`src/rtl/deco_onehot_seq.sv`:
```
// Registered one-hot strobe generator with per-request hold and full-output scan; strobe starts one cycle after accept.
// Backpressure: in_ready is low while a hold is mid-pulse or a scan runs; requests offered then are dropped, not queued.
module deco_onehot_seq #(
    parameter int SEL_W     = 4,
    parameter int PULSE_LEN = 1
) (
    input  logic                    clk,
    input  logic                    rst,
    input  logic                    in_valid,
    output logic                    in_ready,
    input  logic [SEL_W-1:0]        select,
    input  logic                    scan_start,
    output logic                    scan_busy,
    output logic                    out_valid,
    output logic [(1<<SEL_W)-1:0]   decoded_op,
    output logic [SEL_W-1:0]        out_index
);

    localparam int                N_OUT    = 1 << SEL_W;
    localparam logic [7:0]        CNT_LAST = 8'(PULSE_LEN - 1);
    localparam logic [SEL_W-1:0]  IDX_LAST = {SEL_W{1'b1}};
    localparam logic [SEL_W-1:0]  IDX_ONE  = SEL_W'(1);
    localparam logic [N_OUT-1:0]  ONE_HOT0 = {{(N_OUT-1){1'b0}}, 1'b1};

    typedef enum logic [1:0] {
        ST_IDLE = 2'd0,
        ST_HOLD = 2'd1,
        ST_SCAN = 2'd2
    } state_t;

    state_t             state, state_nxt;
    logic [7:0]         cnt, cnt_nxt;
    logic [SEL_W-1:0]   idx, idx_nxt;
    logic [SEL_W-1:0]   index_nxt;
    logic               last_beat;

    assign last_beat = (cnt == CNT_LAST);
    // Ready in the final hold beat lets the next strobe follow with no bubble.
    assign in_ready  = (state == ST_IDLE) || ((state == ST_HOLD) && last_beat);

    always_comb begin
        state_nxt = state;
        cnt_nxt   = cnt;
        idx_nxt   = idx;
        index_nxt = out_index;
        if (in_ready) begin
            if (scan_start) begin
                state_nxt = ST_SCAN;
                cnt_nxt   = '0;
                idx_nxt   = '0;
                index_nxt = '0;
            end else if (in_valid) begin
                state_nxt = ST_HOLD;
                cnt_nxt   = '0;
                index_nxt = select;
            end else begin
                state_nxt = ST_IDLE;
                cnt_nxt   = '0;
                index_nxt = '0;
            end
        end else if (state == ST_HOLD) begin
            cnt_nxt = cnt + 8'd1;
        end else if (state == ST_SCAN) begin
            if (last_beat) begin
                cnt_nxt = '0;
                // The scan stops after the top output; it never wraps.
                if (idx == IDX_LAST) begin
                    state_nxt = ST_IDLE;
                    idx_nxt   = '0;
                    index_nxt = '0;
                end else begin
                    idx_nxt   = idx + IDX_ONE;
                    index_nxt = idx + IDX_ONE;
                end
            end else begin
                cnt_nxt = cnt + 8'd1;
            end
        end else begin
            state_nxt = ST_IDLE;
            cnt_nxt   = '0;
            idx_nxt   = '0;
            index_nxt = '0;
        end
    end

    always_ff @(posedge clk) begin
        if (rst) begin
            state      <= ST_IDLE;
            cnt        <= '0;
            idx        <= '0;
            out_index  <= '0;
            out_valid  <= 1'b0;
            scan_busy  <= 1'b0;
            decoded_op <= '0;
        end else begin
            state      <= state_nxt;
            cnt        <= cnt_nxt;
            idx        <= idx_nxt;
            out_index  <= index_nxt;
            out_valid  <= (state_nxt != ST_IDLE);
            scan_busy  <= (state_nxt == ST_SCAN);
            decoded_op <= (state_nxt != ST_IDLE) ? (ONE_HOT0 << index_nxt) : '0;
        end
    end

endmodule

```
`config.mk`:
```
export PLATFORM = ihp-sg13g2
export DESIGN_NAME = deco_onehot_seq
export DESIGN_NICKNAME = d
export VERILOG_FILES = /design/src/rtl/deco_onehot_seq.sv
export SDC_FILE = /design/constraint.sdc
export NUM_CORES = 1
export LEC_CHECK = 0
export BUFFER_PORTS_ARGS = -buffer_cell sg13g2_buf_4
export CELL_PAD_IN_SITES_DETAIL_PLACEMENT = 2
export CELL_PAD_IN_SITES_GLOBAL_PLACEMENT = 2
export CORE_UTILIZATION = 40
export CTS_BUF_LIST = sg13g2_buf_16
export DETAILED_ROUTE_END_ITERATION = 7
export GPL_ROUTABILITY_DRIVEN = 0
export PLACE_DENSITY = 0.95
export SLEW_MARGIN = 20
export SYNTH_ARGS = -nofsm -noshare
export SYNTH_HDL_FRONTEND = slang
export SYNTH_SLANG_ARGS = --single-unit
```
`constraint.sdc`:
```
create_clock -name clk -period 3.3 [get_ports clk]
set_input_delay 0.495 -clock clk [delete_from_list [all_inputs] [get_ports clk]]
set_output_delay 0.495 -clock clk [all_outputs]
set_load 0.01 [all_outputs]
```
==> summary.txt, run 1 <==
Run status
  • Status: completed

Clock tree
  • Worst skew pair latency: ~0.16 ns
  • TritonCTS buffer count: 9
  • Post-cts sizing count: 0
  • CTS sink count: 35
  • Hold-fix buffers, CTS: 0
  • Root Buffer: buf_16
  • H-tree depth: 3
  • Clk pin slew, worst setup/hold paths: 0.02 ns
  • CTS tree: built
  • Postcts setup bufs: 0
  • CTS max path bufs: 2

Synth
  • Avg Cell Area, Syn: 18.3 sq um
  • Synth Cell Area: between 2000 and 3000 sq um
  • Synthesized instance count: 163
  • Yosys reg bits: 35
  • Yosys cell types: 29
  • Post-synthesis sequential area ratio: 0.575
  • Synth warn: 1

Routing
  • DRC: 0
  • DR WL/cell: roughly 28 microns
  • Initial DRC count: 57
  • Routed Antenna Nets: 0
  • Vias per inst: 5.64
  • Final WL: 6750 microns
  • Routed vias: 1360
  • Pre-antenna DRT Iters: 4

Flow run
  • Max Cap Viol: 0

Timing
  • Fin worst setup slack: approximately 1.6 ns
  • Max-fanout violation count: 0
  • Headroom to the max-slew limit: 0.879
  • Max Transition Viols Final: 0
  • Final period util: 0.514
  • Max Clock Freq: 0.590 GHz
  • Final setup vio count: 0
  • RSZ-0062 raised after global routing: no
  • Tmin final: 1.69 ns
  • Final Hold Viols: 0
  • Clk_skew: a little under 0.004 ns
  • Setup TNS Final: 0 ns
  • Slew @ Worst Pin: 0.303 ns

Global route
  • Largest net degree at the start of global routing: 9
  • First-pass GRT wire length: 10300 microns
  • Initial antenna violation count: 0
  • Tot GR Track Use: 0.0675
  • Number of global-route vias before repair: 1466
  • Gr ovfl total: 0

Worst setup path
  • CP peak stage delay: 0.30 ns
  • WP data required: 2.80 ns
  • Critical Path Start Type: register
  • Slowest CP cell: or4_1
  • Crit-path leading delay family: simple AND/OR/NAND/NOR gates
  • Worst setup EP type: primary output
  • Crit-path cells: or4_1 -> o21ai_1 -> and2_1 -> buf_4
  • Critical path class: register to primary output
  • WP buf/inv: 1
  • Arr. time, crit path: 1.20 ns
  • CP max FO: 5

Pwr
  • Power per cell area: a little under 300 nW/um^2
  • VDD IR max: 3930 uV
  • Leak: 215 nW

Finish
  • Share of layout cells above drive strength 1: 0.187
  • N_diodes: 0
  • Fillers: 418
  • Area taken by multi-input logic gates: 1210 sq um
  • Commonest cells after routing, fill and taps aside: 35 x dfrbpq_1, 35 x tiehi, 30 x buf_4
  • Register area: 1710 sq um
  • Finished Core Util: 0.573
  • Fin nets: 246
  • Syn-to-layout area delta: 37.4%

Placed design
  • Dpl ws: about 1.7 ns
  • Number of port buffers: 30
  • Hpwl dp: 4720 microns

Worst hold path
  • Hold WC Path Type: register to register

Floorplanning
  • IO Count: 31
  • Tap Cells: 0
  • Cell Rows: 22
  • Die Wd: 121 microns
  • Core area: slightly above 7000 sq um
  • Initial Utilization: 0.417
  • Die ar.: 14700 sq um
  • Die Y: 121 microns
==> cells in the mapped netlist <==
cell type	count	share of area
nor4_2	3	0.022
mux2_1	1	0.0061
a21o_1	3	0.013
nor3_1	2	0.0061
nor4_1	1	0.0037
nand2_1	10	0.024
a221oi_1	2	0.0097
a21oi_1	15	0.046
and2_1	9	0.027
buf_1	1	0.0024
o21ai_1	10	0.030
dfrbpq_1	35	0.58
xnor2_1	5	0.024
buf_2	1	0.0030
a22oi_1	4	0.015
xor2_1	5	0.024
nand3_1	4	0.012
nor3_2	2	0.011
and3_1	2	0.0085
nand3b_1	3	0.013
nor2b_1	10	0.030
nand2b_1	3	0.0091
tiehi	1	0.0024
nand4_1	1	0.0037
nor2_1	19	0.046
nand2b_2	1	0.0049
or2_1	2	0.0061
inv_1	6	0.011
or4_1	2	0.0097
==> registers in the layout, indices dropped and copies added (netlist names) <==
| register | cells |
|---|---|
| out_index | 4 |
| state | 1 |
| out_valid | 1 |
| scan_busy | 1 |
| cnt | 8 |
| decoded_op | 16 |
| idx | 4 |
==> area by class of cell <==
class,count,share of cell area
sequential,35,0.419
multi-input combinational,119,0.295
timing repair buffer,32,0.110
clock buffer,9,0.0996
tie,35,0.0620
inverter,6,0.00797
clock inverter,5,0.00664
==> routing by layer <==
metal	part of all wire	wire (microns)	track usage	vias up
Metal4	0.024	162	0.00129	0
Metal1	-	-	-	705
Metal3	0.40	2680	0.0941	26
Metal5	0	0	0	-
Metal2	0.58	3900	0.186	629
==> per-stage QoR <==
step	cell area, sq um	hold slack [ns]	total power, mW	std cells
after floorplan	3230	0.296	0.624	197
after global placement	3660	0.329	0.647	227
after detailed placement	3660	0.339	0.648	227
after CTS	4100	0.347	1.21	241
after global routing	4100	0.365	1.23	241
final	4100	0.349	1.20	241
==> path summary, 6_finish.rpt <==
check / slack [ns] / startpoint / cells past startpoint / endpoint
min reg2reg: 0.35 / cnt[0] / 1 / cnt[0]
max: 1.61 / cnt[5] / 4 / in_ready
max reg2reg: 1.69 / cnt[5] / 5 / decoded_op[14]
min: 0.35 / cnt[0] / 1 / cnt[0]
==> report_power, final <==
| group | internal [mW] | switching [mW] |
|---|---|---|
| registers | 0.586 | 0.00469 |
| logic | 0.0237 | 0.0311 |
| clock network | 0.400 | 0.155 |
| total | 1.01 | 0.191 |
==> cell families after synthesis <==
kind of cell	after synthesis	synth area share
AND/OR/NAND/NOR	74	0.238
other	1	0.00243
multiplexers	1	0.00609
buffers and inverters	8	0.0164
AO/OA/AOI/OAI	34	0.113
XOR/XNOR	10	0.0487
flip-flops	35	0.575
Power figures use the tool's default switching activity.
==> inputs of run 2 (changes only) <==
--- a/config.mk
+++ b/config.mk
@@ -8,11 +8,11 @@
 export BUFFER_PORTS_ARGS = -buffer_cell sg13g2_buf_4
 export CELL_PAD_IN_SITES_DETAIL_PLACEMENT = 2
 export CELL_PAD_IN_SITES_GLOBAL_PLACEMENT = 2
-export CORE_UTILIZATION = 40
+export CORE_UTILIZATION = 37
 export CTS_BUF_LIST = sg13g2_buf_16
 export DETAILED_ROUTE_END_ITERATION = 7
 export GPL_ROUTABILITY_DRIVEN = 0
-export PLACE_DENSITY = 0.95
+export PLACE_DENSITY = 0.89
 export SLEW_MARGIN = 20
 export SYNTH_ARGS = -nofsm -noshare
 export SYNTH_HDL_FRONTEND = slang
==> constraint.sdc (replaced) <==
create_clock -name clk -period 1.6 [get_ports clk]
set_input_delay 0.24 -clock clk [delete_from_list [all_inputs] [get_ports clk]]
set_output_delay 0.24 -clock clk [all_outputs]
set_load 0.01 [all_outputs]
==> summary.txt, run 2 (synthesized netlist as in run 1, its figures left out) <==
Run status
  • Status: completed

Routing
  • Vias per inst: 5.47
  • Pre-antenna DRT Iters: 4
  • DRC: 0
  • DR WL/cell: about 29 microns
  • Routed vias: between 1000 and 1500
  • Final WL: ~7300 microns
  • Routed Antenna Nets: 0
  • Initial DRC count: a little under 70

Timing
  • Clk_skew: approximately 0.0043 ns
  • Tmin final: ~1.6 ns
  • Headroom to the max-slew limit: 0.875
  • Final Hold Viols: 0
  • Max Transition Viols Final: 0
  • Hold WS: 0.256 ns
  • Max Clock Freq: approximately 0.63 GHz
  • Setup TNS Final: 0 ns
  • Fin worst setup slack: 0.0207 ns
  • Final period util: 0.987
  • Final setup vio count: 0
  • Max-fanout violation count: 0
  • Slew @ Worst Pin: between 0.3 and 0.4 ns

Floorplanning
  • IO Count: 31
  • Die Wd: 125 microns
  • Tap Cells: 0
  • Cell Rows: 23
  • Core area: 7760 sq um
  • Initial Utilization: 0.384
  • Die ar.: 15600 sq um
  • Die Y: roughly 120 microns

Clock tree
  • H-tree depth: 3
  • Root Buffer: buf_16
  • Worst skew pair latency: 0.16 ns
  • Clk pin slew, worst setup/hold paths: 0.02 ns
  • CTS sink count: 35
  • CTS tree: built
  • TritonCTS buffer count: 9
  • CTS max path bufs: 2

Global route
  • First-pass GRT wire length: 10400 microns
  • Tot GR Track Use: 0.0623
  • Gr ovfl total: 0
  • Largest net degree at the start of global routing: 9
  • Number of global-route vias before repair: 1543
  • Initial antenna violation count: 0

Finish
  • Largest registers: decoded_op: 16 flops, cnt: 8 flops
  • Commonest cells after routing, fill and taps aside: 35 x dfrbpq_1, 35 x tiehi, 31 x buf_4
  • Max reg flops: 16
  • Share of layout cells above drive strength 1: 0.203
  • Post-route cell area: 4230 sq um
  • Non-filler cells, final: 256
  • Fillers: about 470
  • Finished Core Util: 0.545
  • Fin nets: between 200 and 300
  • Syn-to-layout area delta: 41.9%
  • N_diodes: 0
  • Largest reg by FF count: decoded_op

Worst hold path
  • HP Start: rst
  • Min-Delay Endpoint: out_index[3]
  • Hold WC Path Type: input pin to register
  • Hold path depth: 2

Worst setup path
  • Crit-path cells: or4_1 -> buf_1 -> nor4_1 -> a21oi_1 -> nand3b_1 -> o21ai_1 -> buf_2 -> nor2b_1
  • Crit-path leading delay family: simple AND/OR/NAND/NOR gates
  • Arr. time, crit path: around 1.6 ns
  • CP peak stage delay: about 0.30 ns
  • Worst path depth: 8
  • R2R Path Start: cnt[6]
  • Worst Reg-to-Reg Cells: 8
  • Worst setup EP type: register
  • Critical Path Start Type: register
  • WP data required: 1.63 ns
  • Worst R2R End: decoded_op[10]
  • WP buf/inv: 2
  • Flop-to-flop setup slack: 0.02 ns
  • Critical path class: register to register
  • Slowest CP cell: or4_1
  • CP max FO: 4

Placed design
  • Cells after DPL: 229
  • Dpl ws: 0.0271 ns
  • Number of port buffers: 30
  • Hpwl dp: 4850 microns
  • Dpl cell area: 3680 sq um

Pwr
  • Leak: 248 nW
  • VDD IR max: between 4000 and 5000 uV
  • Power per cell area: 589 nW/um^2
  • Total power draw: 2.49 mW

Flow run
  • Max Cap Viol: 0
-- run 2: layer usage --
| metal | routed length (microns) | vias up | global-route usage |
|---|---|---|---|
| Metal1 | - | 737 | - |
| Metal2 | 4220 | 637 | 0.168 |
| Metal3 | 2890 | 26 | 0.0896 |
| Metal4 | 241 | 0 | 0.00184 |
| Metal5 | 0 | - | 0 |
-- run 2: timing repair --
| item | 4_1_cts | 5_1_grt |
|---|---|---|
| gates cloned | 0 | 0 |
| hold buffers | 0 | 0 |
| setup endpoints to repair | 1 | 15 |
| pin swaps | 1 | 8 |
| setup buffers | 3 | 10 |
| resized for setup | 0 | 4 |
-- run 2: worst max path at each step --
stage                       from             end  slack, ns
after floorplan           cnt[0]   decoded_op[1]       0.30
after global placement    cnt[5]   decoded_op[1]       0.07
after detailed placement  cnt[0]   decoded_op[1]       0.03
after CTS                 cnt[5]   decoded_op[8]       0.05
after global routing      cnt[4]  decoded_op[10]      -0.09
final                     cnt[6]  decoded_op[10]       0.02
-- run 2: final cells by class --
type                    count  area [sq um]  share of cell area
clock buffers               9           408              0.0965
clock inverters             5          27.2             0.00643
inverters                   6          32.7             0.00772
multi-input cells         119          1220               0.289
flip-flops and latches     35          1710               0.405
tie cells                  35           254              0.0600
repair buffers             47           570               0.135
-- run 2: power breakdown --
part           switching [mW]  internal (mW)  total, mW
sequential            0.00972           1.21       1.22
clock                   0.326          0.825       1.15
combinational          0.0702         0.0540      0.124
==> inputs of run 3 (changes only) <==
--- a/config.mk
+++ b/config.mk
@@ -5,11 +5,11 @@
 export SDC_FILE = /design/constraint.sdc
 export NUM_CORES = 1
 export LEC_CHECK = 0
-export BUFFER_PORTS_ARGS = -buffer_cell sg13g2_buf_4
+export BUFFER_PORTS_ARGS = -buffer_cell sg13g2_buf_2
+export CAP_MARGIN = 10
 export CELL_PAD_IN_SITES_DETAIL_PLACEMENT = 2
 export CELL_PAD_IN_SITES_GLOBAL_PLACEMENT = 2
 export CORE_UTILIZATION = 37
-export CTS_BUF_LIST = sg13g2_buf_16
 export DETAILED_ROUTE_END_ITERATION = 7
 export GPL_ROUTABILITY_DRIVEN = 0
 export PLACE_DENSITY = 0.89
==> summary.txt, run 3 (synthesized netlist as in run 1, its figures left out) <==
Run status
  • Status: completed

Finish
  • Fin nets: 263
  • Finished Core Util: 0.489
  • Share of layout cells above drive strength 1: 0.198
  • Most common cell after layout, fill and taps aside: tiehi
  • Fillers: 506
  • N_diodes: 0
  • Largest reg by FF count: decoded_op
  • Register area: around 1700 sq um
  • Largest registers: decoded_op: 16 flops, cnt: 8 flops
  • Max reg flops: 16
  • Syn-to-layout area delta: 27.2%
  • Post-route cell area: 3790 sq um
  • Commonest cells after routing, fill and taps aside: 35 x tiehi, 34 x dfrbpq_1, 34 x buf_2
  • Area taken by multi-input logic gates: approximately 1200 sq um

Timing
  • Clk_skew: 0.00381 ns
  • Final period util: 0.986
  • Setup TNS Final: 0 ns
  • Slew @ Worst Pin: 0.310 ns
  • Headroom to the max-slew limit: 0.877
  • Max Clock Freq: approximately 0.63 GHz
  • Tmin final: about 1.6 ns
  • Final Hold Viols: 0
  • Final setup vio count: 0
  • Max Transition Viols Final: 0
  • Fin worst setup slack: 0.0225 ns
  • Max-fanout violation count: 0

Global route
  • Number of global-route vias before repair: 1507
  • Largest net degree at the start of global routing: 9
  • Tot GR Track Use: 0.0596
  • Initial antenna violation count: 0
  • First-pass GRT wire length: 9880 microns
  • Gr ovfl total: 0

Routing
  • DR WL/cell: 27.2 microns
  • Routed vias: 1453
  • Pre-antenna DRT Iters: 4
  • DRC: 0
  • Vias per inst: 5.63
  • Routed Antenna Nets: 0
  • Final WL: 7010 microns
  • Initial DRC count: 101

Clock tree
  • CTS sink count: 35
  • Root Buffer: buf_4
  • CTS tree: built
  • CTS max path bufs: 2
  • Clk pin slew, worst setup/hold paths: 0.04 ns
  • H-tree depth: 3
  • Worst skew pair latency: around 0.22 ns
  • TritonCTS buffer count: 9

Pwr
  • VDD IR max: 8760 uV
  • Total power draw: 1.74 mW
  • Power per cell area: 460 nW/um^2
  • Leak: 258 nW

Placed design
  • Dpl ws: between 0.05 and 0.06 ns
  • Dpl cell area: 3510 sq um
  • Number of port buffers: 30
  • Hpwl dp: between 4000 and 5000 microns

Worst setup path
  • WP data required: roughly 1.7 ns
  • Critical Path Start Type: register
  • Critical path class: register to register
  • CP max FO: 5
  • Arr. time, crit path: 1.66 ns
  • Worst setup EP type: register

Floorplanning
  • Die Y: 125 microns
  • IO Count: 31
  • Cell Rows: 23
  • Die Wd: 125 microns
  • Initial Utilization: 0.384
  • Core area: 7760 sq um
  • Die ar.: 15600 sq um
  • Tap Cells: 0

Worst hold path
  • Hold WC Path Type: input pin to register

Flow run
  • Max Cap Viol: 0
## run 3: cell types whose count changed in the layout (fill, tap and decap cells not counted), sizes merged
| cell | delta |
|---|---|
| buf | +2 |
## run 3: cell type report
| type | count | share of cell area |
|---|---|---|
| repair buffers | 49 | 0.110 |
| multi-input cells | 119 | 0.320 |
| flip-flops and latches | 35 | 0.453 |
| inverters | 6 | 0.00861 |
| tie cells | 35 | 0.0670 |
| clock inverters | 5 | 0.00718 |
| clock buffers | 9 | 0.0344 |
## run 3: what timing repair did
action                                  CTS  global route
hold buffers                              0             0
resized for setup                         0             3
setup buffers                             0            15
endpoints found under the setup margin    0            17
## run 3: routing by layer
metal / share of wire / routed length, microns / global-route usage
Metal5: 0 / 0 / 0
Metal4: 0.024 / 167 / 0
Metal3: 0.43 / 3000 / 0.0926
Metal2: 0.55 / 3840 / 0.154
## run 3: critical path, cell delays in order, from the launching register on
cell and delay [ns]:
dfrbpq_1 0.23, or4_1 0.28, buf_1 0.10, nor3_2 0.16, buf_1 0.11, a22oi_1 0.10
nor3_1 0.17, o21ai_1 0.12, buf_2 0.10, nor2_1 0.08
## run 3: through the flow
step	std cells	hold slack (ns)
detailed placement	229	0.324
CTS	243	0.215
floorplan	197	0.296
finish	258	0.220
global route	258	0.227
global placement	229	0.323
## run 3: worst paths after layout
| check | startpoint | end | slack (ns) | depth (start not counted) |
|---|---|---|---|---|
| max | cnt[1] | decoded_op[12] | 0.02 | 9 |
| min | rst | out_index[3] | 0.22 | 2 |
| max reg2reg | cnt[1] | decoded_op[12] | 0.02 | 9 |
| min reg2reg | idx[2] | idx[2] | 0.35 | 2 |
## run 3: where the power goes
part	total [mW]	internal [mW]	switching (mW)
combinational	0.111	0.0434	0.0676
sequential	1.21	1.20	0.00987
clock	0.419	0.215	0.203
total	1.74	1.46	0.281
